==> config.mk <==
export PLATFORM = ihp-sg13g2
export DESIGN_NAME = sum_accumulator
export DESIGN_NICKNAME = d
export VERILOG_FILES = /design/src/rtl/sum_accumulator.sv
export SDC_FILE = /design/constraint.sdc
export NUM_CORES = 1
export LEC_CHECK = 0
export ABC_CLOCK_PERIOD_IN_PS = 900
export BUFFER_PORTS_ARGS = -buffer_cell sg13g2_buf_4
export CAP_MARGIN = 0
export CORE_UTILIZATION = 33
export DETAILED_ROUTE_END_ITERATION = 10
export SLEW_MARGIN = 5
export SYNTH_ARGS = -nofsm -noshare
export SYNTH_HDL_FRONTEND = slang
export SYNTH_SLANG_ARGS = --single-unit
==> constraint.sdc <==
create_clock -name clk -period 0.9 [get_ports clk]
set_input_delay 0.045 -clock clk [delete_from_list [all_inputs] [get_ports clk]]
set_output_delay 0.045 -clock clk [all_outputs]
set_load 0.1 [all_outputs]
==> src/rtl/sum_accumulator.sv <==
// Accumulates N_SAMPLES unsigned 5-bit sums into an ACC_W-bit result with a sticky overflow flag.
// Define SUM_ACCUMULATOR_SATURATE_EN to clamp on overflow instead of wrapping.
module sum_accumulator #(
    parameter int N_SAMPLES = 4,
    parameter int ACC_W     = 8
) (
    input  logic             clk,
    input  logic             rst_n,
    input  logic [4:0]       sum_in,
    input  logic             in_valid,
    output logic             in_ready,
    input  logic             clr,
    output logic [ACC_W-1:0] acc_out,
    output logic [7:0]       cnt,
    output logic             ovf,
    output logic             out_valid,
    input  logic             out_ready
);

    typedef enum logic {
        ACC  = 1'b0,
        DONE = 1'b1
    } state_t;

    localparam logic [7:0] N_LAST = 8'(N_SAMPLES);

    state_t           r_state;
    state_t           w_nextState;
    logic [ACC_W-1:0] r_acc;
    logic [7:0]       r_cnt;
    logic             r_ovf;

    logic             w_beat;
    logic             w_lastBeat;
    logic             w_clearAll;
    logic [7:0]       w_cntInc;
    logic [ACC_W:0]   w_sum;
    logic [ACC_W-1:0] w_accNext;

    assign in_ready  = (r_state == ACC);
    assign out_valid = (r_state == DONE);
    assign acc_out   = r_acc;
    assign cnt       = r_cnt;
    assign ovf       = r_ovf;

    assign w_beat     = in_valid && in_ready;
    assign w_cntInc   = r_cnt + 8'd1;
    assign w_lastBeat = (w_cntInc == N_LAST);
    assign w_clearAll = clr || ((r_state == DONE) && out_ready);

    // The extra top bit of w_sum is the carry that marks an overflowing beat.
    assign w_sum = {1'b0, r_acc} + {{(ACC_W-4){1'b0}}, sum_in};

`ifdef SUM_ACCUMULATOR_SATURATE_EN
    assign w_accNext = w_sum[ACC_W] ? {ACC_W{1'b1}} : w_sum[ACC_W-1:0];
`else
    assign w_accNext = w_sum[ACC_W-1:0];
`endif

    always_ff @(posedge clk) begin
        if (!rst_n) begin
            r_state <= ACC;
        end else begin
            r_state <= w_nextState;
        end
    end

    always_comb begin
        w_nextState = r_state;
        if (clr) begin
            w_nextState = ACC;
        end else begin
            case (r_state)
                ACC:     if (w_beat && w_lastBeat) w_nextState = DONE;
                DONE:    if (out_ready) w_nextState = ACC;
                default: w_nextState = ACC;
            endcase
        end
    end

    // Clear on abort or consumed result; otherwise only an accepted beat changes the datapath.
    always_ff @(posedge clk) begin
        if (!rst_n) begin
            r_acc <= '0;
            r_cnt <= '0;
            r_ovf <= 1'b0;
        end else if (w_clearAll) begin
            r_acc <= '0;
            r_cnt <= '0;
            r_ovf <= 1'b0;
        end else if (w_beat) begin
            r_acc <= w_accNext;
            r_cnt <= w_cntInc;
            r_ovf <= r_ovf | w_sum[ACC_W];
        end
    end

endmodule

==> impl_metrics.toml, run 1 <==
[clock_network]
cts_buffer_depth = 2
cts.sinks = 18
cts_made_buffers = 5
clk_latency_ns = 0.19
h-tree-depth = 2
clk_pin_slew_ns = 0.04
root_buffer = "buf_4"
cts_tree = "built"

[synth]
syn_inst = 126
synth_area_leader_cell = "dfrbpq_1"
yosys-top-cells-area = "dfrbpq_1 (46%), nor2_1 (7.9%), mux2_1 (4.7%), xor2_1 (4.5%), o21ai_1 (4.2%)"
synth.ff_latch_count = 18
syn_avg_cell_area_um2 = 15.38
yosysSeqAreaShare = 0.4551
ys_types = 25
yosysWarnings = 1
synth_area_um2 = 1938
netlist.area_leader.share = 0.4551
ys.flop_type = "dfrbpq_1"

[global_routing]
antenna_found_initial = 0
grt_remaining_overflow = 0
grt_first_pass_wirelength_mm = 6.336
grt_pass1_vias = 1032
grt_max_degree = 8
grt_usage = 0.04622

[timing]
finClkSkew_ns = 0.006207
tightest_slew_ns = 0.2093
fmax_ghz = 0.9114
rsz0062_at_grt = "true"
finalSetupViolations = 6
final_max_slew_viol_count = 0
hold_viol_final = 0
maxSlewHeadroom = 0.9165
worst_slack_ns = -0.1972
period_share = 1.219
drv_fanout = 0
period_needed_ns = 1.097

[setup_path]
path_cells = "a22oi_1, buf_1, o21ai_1, buf_1, nand3_1, nand4_1, mux2_1"
cp_max_fo = 4
cpMostUsedCell = "buf_1"
end_kind = "flop"
max_stage_delay_ns = 0.20
cp.arrival_ns = 1.17
critPathKind = "reg2reg"
start_kind = "flop"
slowest_stage = "dfrbpq_2"
worstPathRequired_ns = 0.97

[routing]
wirelength_mm = 3.975
wl_per_cell_um = 19.39
num_vias = 1059
ant_nets = 0
routed_via_density = 5.166
firstDrtPassIters = 4
drcViolationCount = 0
first_iter_violations = 53

[floorplanning]
core_area_um2 = 5481
die_h_um = 111.6
io_pins = 29
tap_cells = 0
fp.dieW_um = 111.6
initial_utilization = 0.3535
die_area_um2 = 12460
num_rows = 19

[power_and_ir_drop]
internal-power_mw = 1.409
power_switching_uw = 327.3
pwr-share-seq = 0.639
sw_frac_of_total = 0.1885
p_leak_nw = 179.9
combPwrFrac = 0.118
power_density_nw_per_um2 = 611.8
p_clk_frac = 0.243
power.ir.vdd_worst_mv = 5.432

[cells_and_area]
nets = 214
fin_util = 0.5177
diodes = 0
layout-drive-gt1-share = 0.2878
synthToLayoutAreaGrowth_pct = 46.44
fill_cells = 331

[placed_design]
portBuffers = 28
gp_congestion = 0.4786
pre_cts_slack_ns = -0.1479
hpwlAfterDp_mm = 3.136

[job]
drv_cap = 0

[run_status]
status = "complete, but fails checks"
failed_checks = "negative setup slack"

[hold_path]
hp-class = "in2reg"
[layer usage]
layer,wire (µm),part of all wire,global-route usage,vias to the layer above
Metal1,-,-,-,582
Metal2,2205,0.55,0.1245,444
Metal3,1596,0.40,0.06752,33
Metal4,173,0.044,0,0
Metal5,0,0,0,-
[power groups by stage]
stage | clock [mW] | sequential, mW | combinational [mW]
4_1_cts | 0.438 | 1.11 | 0.200
5_1_grt | 0.482 | 1.11 | 0.221
3_3_place_gp | 0 | 1.12 | 0.194
6_report | 0.422 | 1.11 | 0.205
3_5_place_dp | 0 | 1.12 | 0.197
2_1_floorplan | 0 | 1.17 | 0.0787
[sequential cells by signal (all words and copies together), names as in the netlist]
register / count
out_valid: 1
ovf: 1
cnt: 8
acc_out: 8
[worst max-delay path: cells and delay by family (launching register included)]
family / cells / cell delay, ns
buffers and inverters: 2 / 0.21
DFF: 1 / 0.20
muxes: 1 / 0.16
and+or+nand+nor: 2 / 0.14
AOI/OAI and AO/OA: 2 / 0.28
[Yosys cell counts, drive strengths merged, types with 2 or more instances]
cell type	n
o21ai	9
a21oi	4
nand2	10
nand4	4
nand3	5
xor2	6
nand3b	2
and3	2
nor2	21
and2	7
a21o	4
inv	6
nor3	4
nand2b	3
dfrbpq	18
a221oi	2
mux2	5
xnor2	5
buf	3
[metrics by stage]
step                setup TNS, ns  instances  power [mW]  hold WS (ns)  area (µm²)
floorplan                  -2.280        143       1.245        0.1535        2119
global placement          -0.6128        191       1.316        0.2273        2676
detailed placement        -0.6859        191       1.319        0.2372        2676
CTS                       -0.7947        204       1.747       0.03260        2803
global route               -1.670        205       1.812       0.02958        2838
finish                    -0.8504        205       1.736       0.03452        2838
[area by class of cell]
type / instances / area [µm²] / share of cell area
Timing Repair Buffer: 57 / 655.0 / 0.2308
Tie cell: 18 / 130.6 / 0.04604
Clock buffer: 6 / 79.83 / 0.02813
Inverter: 6 / 32.66 / 0.01151
Clock inverter: 2 / 10.89 / 0.003836
Sequential cell: 18 / 901.8 / 0.3178
Multi-Input combinational cell: 98 / 1027 / 0.3619
[placed cells by master, fill, tap and decap left out, types with 3 or more instances in the layout]
cell / count
nor3_1: 3
and2_1: 7
nand4_1: 4
nor2_1: 19
o21ai_1: 9
a21o_1: 4
a21oi_1: 3
buf_4: 35
tiehi: 18
xor2_1: 6
buf_2: 4
nand2_1: 9
inv_1: 8
dfrbpq_2: 11
nand3_1: 5
xnor2_1: 5
dfrbpq_1: 7
mux2_1: 5
buf_1: 23
[logic make-up (layout without fill, tap and decap cells)]
kind of cell,after synthesis,count (layout),share of synthesized area
simple gates,62,62,0.2762
compound gates,20,20,0.1077
flops,18,18,0.4551
xor+xnor,11,11,0.08240
buf+inv,9,71,0.02809
mux,5,5,0.04682
other cells,1,18,0.003745
[path summary, 6_finish.rpt]
| path | start | cells past startpoint | slack, ns | to |
|---|---|---|---|---|
| hold reg to reg | ovf | 2 | 0.30 | ovf |
| setup / recovery | acc_out[1] | 7 | -0.20 | acc_out[4] |
| hold / removal | rst_n | 3 | 0.03 | out_valid |
| setup reg to reg | acc_out[1] | 7 | -0.20 | acc_out[4] |
[what timing repair did]
item                                    CTS  global route
setup buffers                             5             3
resized for setup                         0             6
hold buffers                              0             0
pin swaps                                 7            16
hold endpoints to repair                  0             0
endpoints found under the setup margin    7            14
(Power assumes the default switching activity.)
==> inputs of run 2 (changes only) <==
==> constraint.sdc (replaced) <==
create_clock -name clk -period 0.9 [get_ports clk]
set_input_delay 0.09 -clock clk [delete_from_list [all_inputs] [get_ports clk]]
set_output_delay 0.09 -clock clk [all_outputs]
set_load 0.1 [all_outputs]
==> run 2 against run 1 <==
Effect of this change:
- the flow still finishes with violations (negative setup slack)
- utilization up 0.73 points
- global-route usage rose by 0.20 points
- combinational power grew 2%
- clock skew up 0.0018 ns
- fmax grew 0.43%
- design area grew 1.4%
- routed wire length grew 4.8%
- count of clock-buffer cells in the layout unchanged
- largest cell class unchanged
- largest power group unchanged
- highest routed layer is now Metal5
==> impl_metrics.toml, run 2 (same netlist as run 1, synthesis figures left out) <==
[run_status]
status = "complete, but fails checks"
failed_checks = "negative setup slack"

[global_routing]
metal2_usage = 0.1326
grt_util_metal3 = 0.06810
grt_pass1_vias = 1017
grt_max_degree = 8
grt_first_pass_wirelength_mm = 6.422
grt_remaining_overflow = 0
grt_usage = 0.04821
antenna_found_initial = 0
busiest_layer = "Metal2"
grt_util_metal4 = 0.0003854

[cells_and_area]
nets = 217
layout.cells.non_filler = 208
layout-drive-gt1-share = 0.3029
synthToLayoutAreaGrowth_pct = 48.50
regArea_um2 = 901.8
fin_util = 0.5250
fill_cells = 336
multi_input_area_um2 = 1051
finish.instance_area_um2 = 2878
final_cell_mix = "buf_4 (34), buf_1 (26), nor2_1 (19)"
mostFrequentLayoutCell = "buf_4"
diodes = 0

[routing]
ant_nets = 0
drcViolationCount = 0
wl_per_cell_um = 20.02
wirelength_mm = 4.164
routed_via_density = 5.144
first_iter_violations = 79
num_vias = 1070
firstDrtPassIters = 4

[setup_path]
timing.rr.start = "acc_out[1]"
r2r_cells = 6
path_buf_inv = 1
r2r_slack_ns = -0.19
start_kind = "flop"
startpoint = "acc_out[1]"
critPathKind = "reg2reg"
r2r_end = "acc_out[7]"
crit_family = "compound AO/OA/AOI/OAI gates"
worstPathRequired_ns = 0.97
cp_max_fo = 4
end_kind = "flop"
max_stage_delay_ns = 0.20
cp.arrival_ns = 1.16
path_cells = "a22oi_1, nand3b_1, a221oi_1, buf_2, o21ai_1, mux2_1"
slowest_stage = "dfrbpq_2"

[floorplanning]
io_pins = 29
tap_cells = 0
die_h_um = 111.6
die_area_um2 = 12460
initial_utilization = 0.3535
core_area_um2 = 5481
fp.dieW_um = 111.6
num_rows = 19

[placed_design]
portBuffers = 28
gp_congestion = 0.4921
dp_cells = 192
hpwlAfterDp_mm = 3.194
place_area_um2 = 2682

[clock_network]
cts.sinks = 18
cts_tree = "built"
clk_pin_slew_ns = 0.04
cts_made_buffers = 5
root_buffer = "buf_4"
cts_buffer_depth = 2
hold_buffers = 0
h-tree-depth = 2
clk_latency_ns = 0.19

[job]
drv_cap = 0

[power_and_ir_drop]
finalPower_mw = 1.748
p_leak_nw = 176.0
power_density_nw_per_um2 = 607.4
power.ir.vdd_worst_mv = 12.71

[hold_path]
hold_path.startpoint = "rst_n"
min_path_cells = 3
hp-class = "in2reg"
hold_end = "out_valid"

[timing]
final_max_slew_viol_count = 0
drv_fanout = 0
rsz0062_at_grt = "true"
period_share = 1.214
period_needed_ns = 1.092
hold_viol_final = 0
worst_slack_ns = -0.1924
tightest_slew_ns = 0.2272
maxSlewHeadroom = 0.9094
finalSetupTns_ns = -0.9771
finClkSkew_ns = 0.008005
fmax_ghz = 0.9154
finalSetupViolations = 6
## run 2: power by group
group          internal [mW]  switching (mW)
combinational         0.0854           0.125
sequential              1.10         0.00851
clock                  0.223           0.205
total                   1.41           0.339
## run 2: worst min-delay path: cells and delay by family
family                 cells  cell delay (ns)
AO/OA/AOI/OAI              1             0.04
AND/OR/NAND/NOR            1             0.06
buffers and inverters      1             0.06
## run 2: layer usage
| layer | routed length (µm) | vias to the layer above |
|---|---|---|
| Metal5 | 26 | - |
| Metal1 | - | 590 |
| Metal4 | 164 | 3 |
| Metal3 | 1657 | 26 |
| Metal2 | 2315 | 451 |
## run 2: metrics by stage
step / hold WS, ns / setup WS [ns]
floorplan: 0.1985 / -0.2881
global placement: 0.2737 / -0.1561
detailed placement: 0.2849 / -0.1843
CTS: 0.07746 / -0.1982
global route: 0.08296 / -0.2703
finish: 0.08998 / -0.1924
## run 2: final cells by class
cell class | instances | area share
multi-input combinational | 98 | 0.3651
sequential | 18 | 0.3134
timing repair buffer | 60 | 0.2333
tie | 18 | 0.04540
clock buffer | 6 | 0.02774
inverter | 6 | 0.01135
clock inverter | 2 | 0.003783
## run 2: timing repair
| item | CTS | global route |
|---|---|---|
| setup buffers | 5 | 3 |
| setup endpoints to repair | 9 | 14 |
| pin swaps | 7 | 10 |
| resized for setup | 3 | 7 |
## run 2: worst max-delay path by stage
stage                     cells after the start  slack [ns]          to
after floorplan                               5       -0.29  acc_out[7]
after global placement                        6       -0.16  acc_out[7]
after detailed placement                      6       -0.18  acc_out[7]
after CTS                                     6       -0.20  acc_out[7]
after global routing                          6       -0.27  acc_out[7]
final                                         6       -0.19  acc_out[7]
==> inputs of run 3 (changes only) <==
CTS_BUF_LIST = sg13g2_buf_8   (was not set)
==> run 3 against run 2 <==
Effect of this change:
- the flow still finishes with violations (negative setup slack)
- global-route usage is essentially flat
- non-clock buffer count grew 1
- hold slack better by 0.049 ns
- critical endpoint is now acc_out[4]
- largest cell class unchanged
- sequential share of layout area is 0.56 points lower
- sequential cell count is the same
- die area did not move
- design area is 1.8% higher
- fmax shrank 1.1%
- routed wire length increased by 1.2%
- clock power is 54% higher
==> impl_metrics.toml, run 3 (same netlist as run 1, synthesis figures left out) <==
[routing]
routed_via_density = 5.249
ant_nets = 0
num_vias = 1097
drcViolationCount = 0
firstDrtPassIters = 4
wirelength_mm = 4.212
wl_per_cell_um = 20.15
first_iter_violations = 76

[setup_path]
start_kind = "flop"
cp.arrival_ns = 1.13
max_stage_delay_ns = 0.19
critPathKind = "reg2reg"
path_buf_inv = 2
slowest_stage = "dfrbpq_2"
end_kind = "flop"
crit_family = "compound AO/OA/AOI/OAI gates"
worstPathRequired_ns = 0.93
timing.rr.start = "acc_out[1]"
path_cells = "a22oi_1, buf_1, o21ai_1, buf_2, a21o_1, nand4_1, mux2_1"
cp_max_fo = 4
startpoint = "acc_out[1]"

[cells_and_area]
mostFrequentLayoutCell = "buf_4"
synthToLayoutAreaGrowth_pct = 51.22
final_cell_mix = "buf_4 (28), buf_1 (25), nor2_1 (18), tiehi (18), dfrbpq_2 (11)"
diodes = 0
nets = 218
finish.instance_area_um2 = 2930
layout-drive-gt1-share = 0.3110

[run_status]
failed_checks = "negative setup slack"
status = "complete, but fails checks"

[power_and_ir_drop]
power.ir.vdd_worst_mv = 9.811
p_leak_nw = 174.4
finalPower_mw = 1.985
power_density_nw_per_um2 = 677.5

[floorplanning]
die_h_um = 111.6
tap_cells = 0
fp.dieW_um = 111.6
initial_utilization = 0.3535
num_rows = 19
core_area_um2 = 5481
die_area_um2 = 12460
io_pins = 29

[timing]
hold_viol_final = 0
finalSetupViolations = 6
drv_fanout = 0
rsz0062_at_grt = "true"
period_needed_ns = 1.104
period_share = 1.227
worst_slack_ns = -0.2044
fmax_ghz = 0.9055
final_max_slew_viol_count = 0
finalSetupTns_ns = -1.051
tightest_slew_ns = 0.2346
whs_ns = 0.1393
finClkSkew_ns = 0.004131
maxSlewHeadroom = 0.9064

[global_routing]
grt_pass1_vias = 1023
antenna_found_initial = 0
grt_first_pass_wirelength_mm = 6.321
grt_remaining_overflow = 0
grt_max_degree = 8
grt_usage = 0.04788

[clock_network]
hold_buffers = 0
h-tree-depth = 2
clk_pin_slew_ns = 0.03
clk_latency_ns = 0.14
cts_made_buffers = 5
cts.sinks = 18
cts_tree = "built"
root_buffer = "buf_8"
cts_buffer_depth = 2

[placed_design]
portBuffers = 28
place_area_um2 = 2682
hpwlAfterDp_mm = 3.194
gp_congestion = 0.4921

[hold_path]
hp-class = "in2reg"
hold_path.startpoint = "rst_n"

[job]
drv_cap = 0
## run 3: what timing repair did
item                                   CTS  global route
endpoints found under the hold margin    0             0
setup endpoints to repair                7            13
setup buffers                            5             4
gates resized for setup                  1             9
pin swaps                                6            12
## run 3: final timing paths
check	to	slack, ns	cells after the start
hold / removal	out_valid	0.14	3
hold reg to reg	ovf	0.29	2
setup reg to reg	acc_out[4]	-0.20	7
setup / recovery	acc_out[4]	-0.20	7
## run 3: final cells by class
type	count	area (µm²)
fill	335	2551
multi-input combinational	98	1056
sequential	18	901.8
timing repair buffer	61	675.0
tie	18	130.6
clock buffer	5	117.9
inverter	6	32.66
clock inverter	3	16.33
## run 3: worst min-delay path, stage by stage
cell	delay, ns
buf_4	0.06
nand2b_1	0.06
a21oi_2	0.04
## run 3: where the power goes
| part | total [mW] | internal (mW) | switching (mW) |
|---|---|---|---|
| Clock | 0.660 | 0.419 | 0.241 |
| Sequential | 1.11 | 1.10 | 0.00798 |
| Combinational | 0.213 | 0.0868 | 0.126 |
| Total | 1.99 | 1.61 | 0.375 |
## run 3: layer usage
layer,vias up,track usage,wire length (µm)
Metal5,-,0,0
Metal4,0,0,112
Metal3,26,0.06752,1671
Metal2,479,0.1322,2428
Metal1,592,-,-
## run 3: through the flow
stage                     std cells  utilization  setup WS, ns
final                           209       0.5346       -0.2044
after global routing            209       0.5346       -0.2671
after CTS                       205       0.5207       -0.1935
after detailed placement        192       0.4892       -0.1843
after global placement          192       0.4892       -0.1561
after floorplan                 143            -       -0.2881
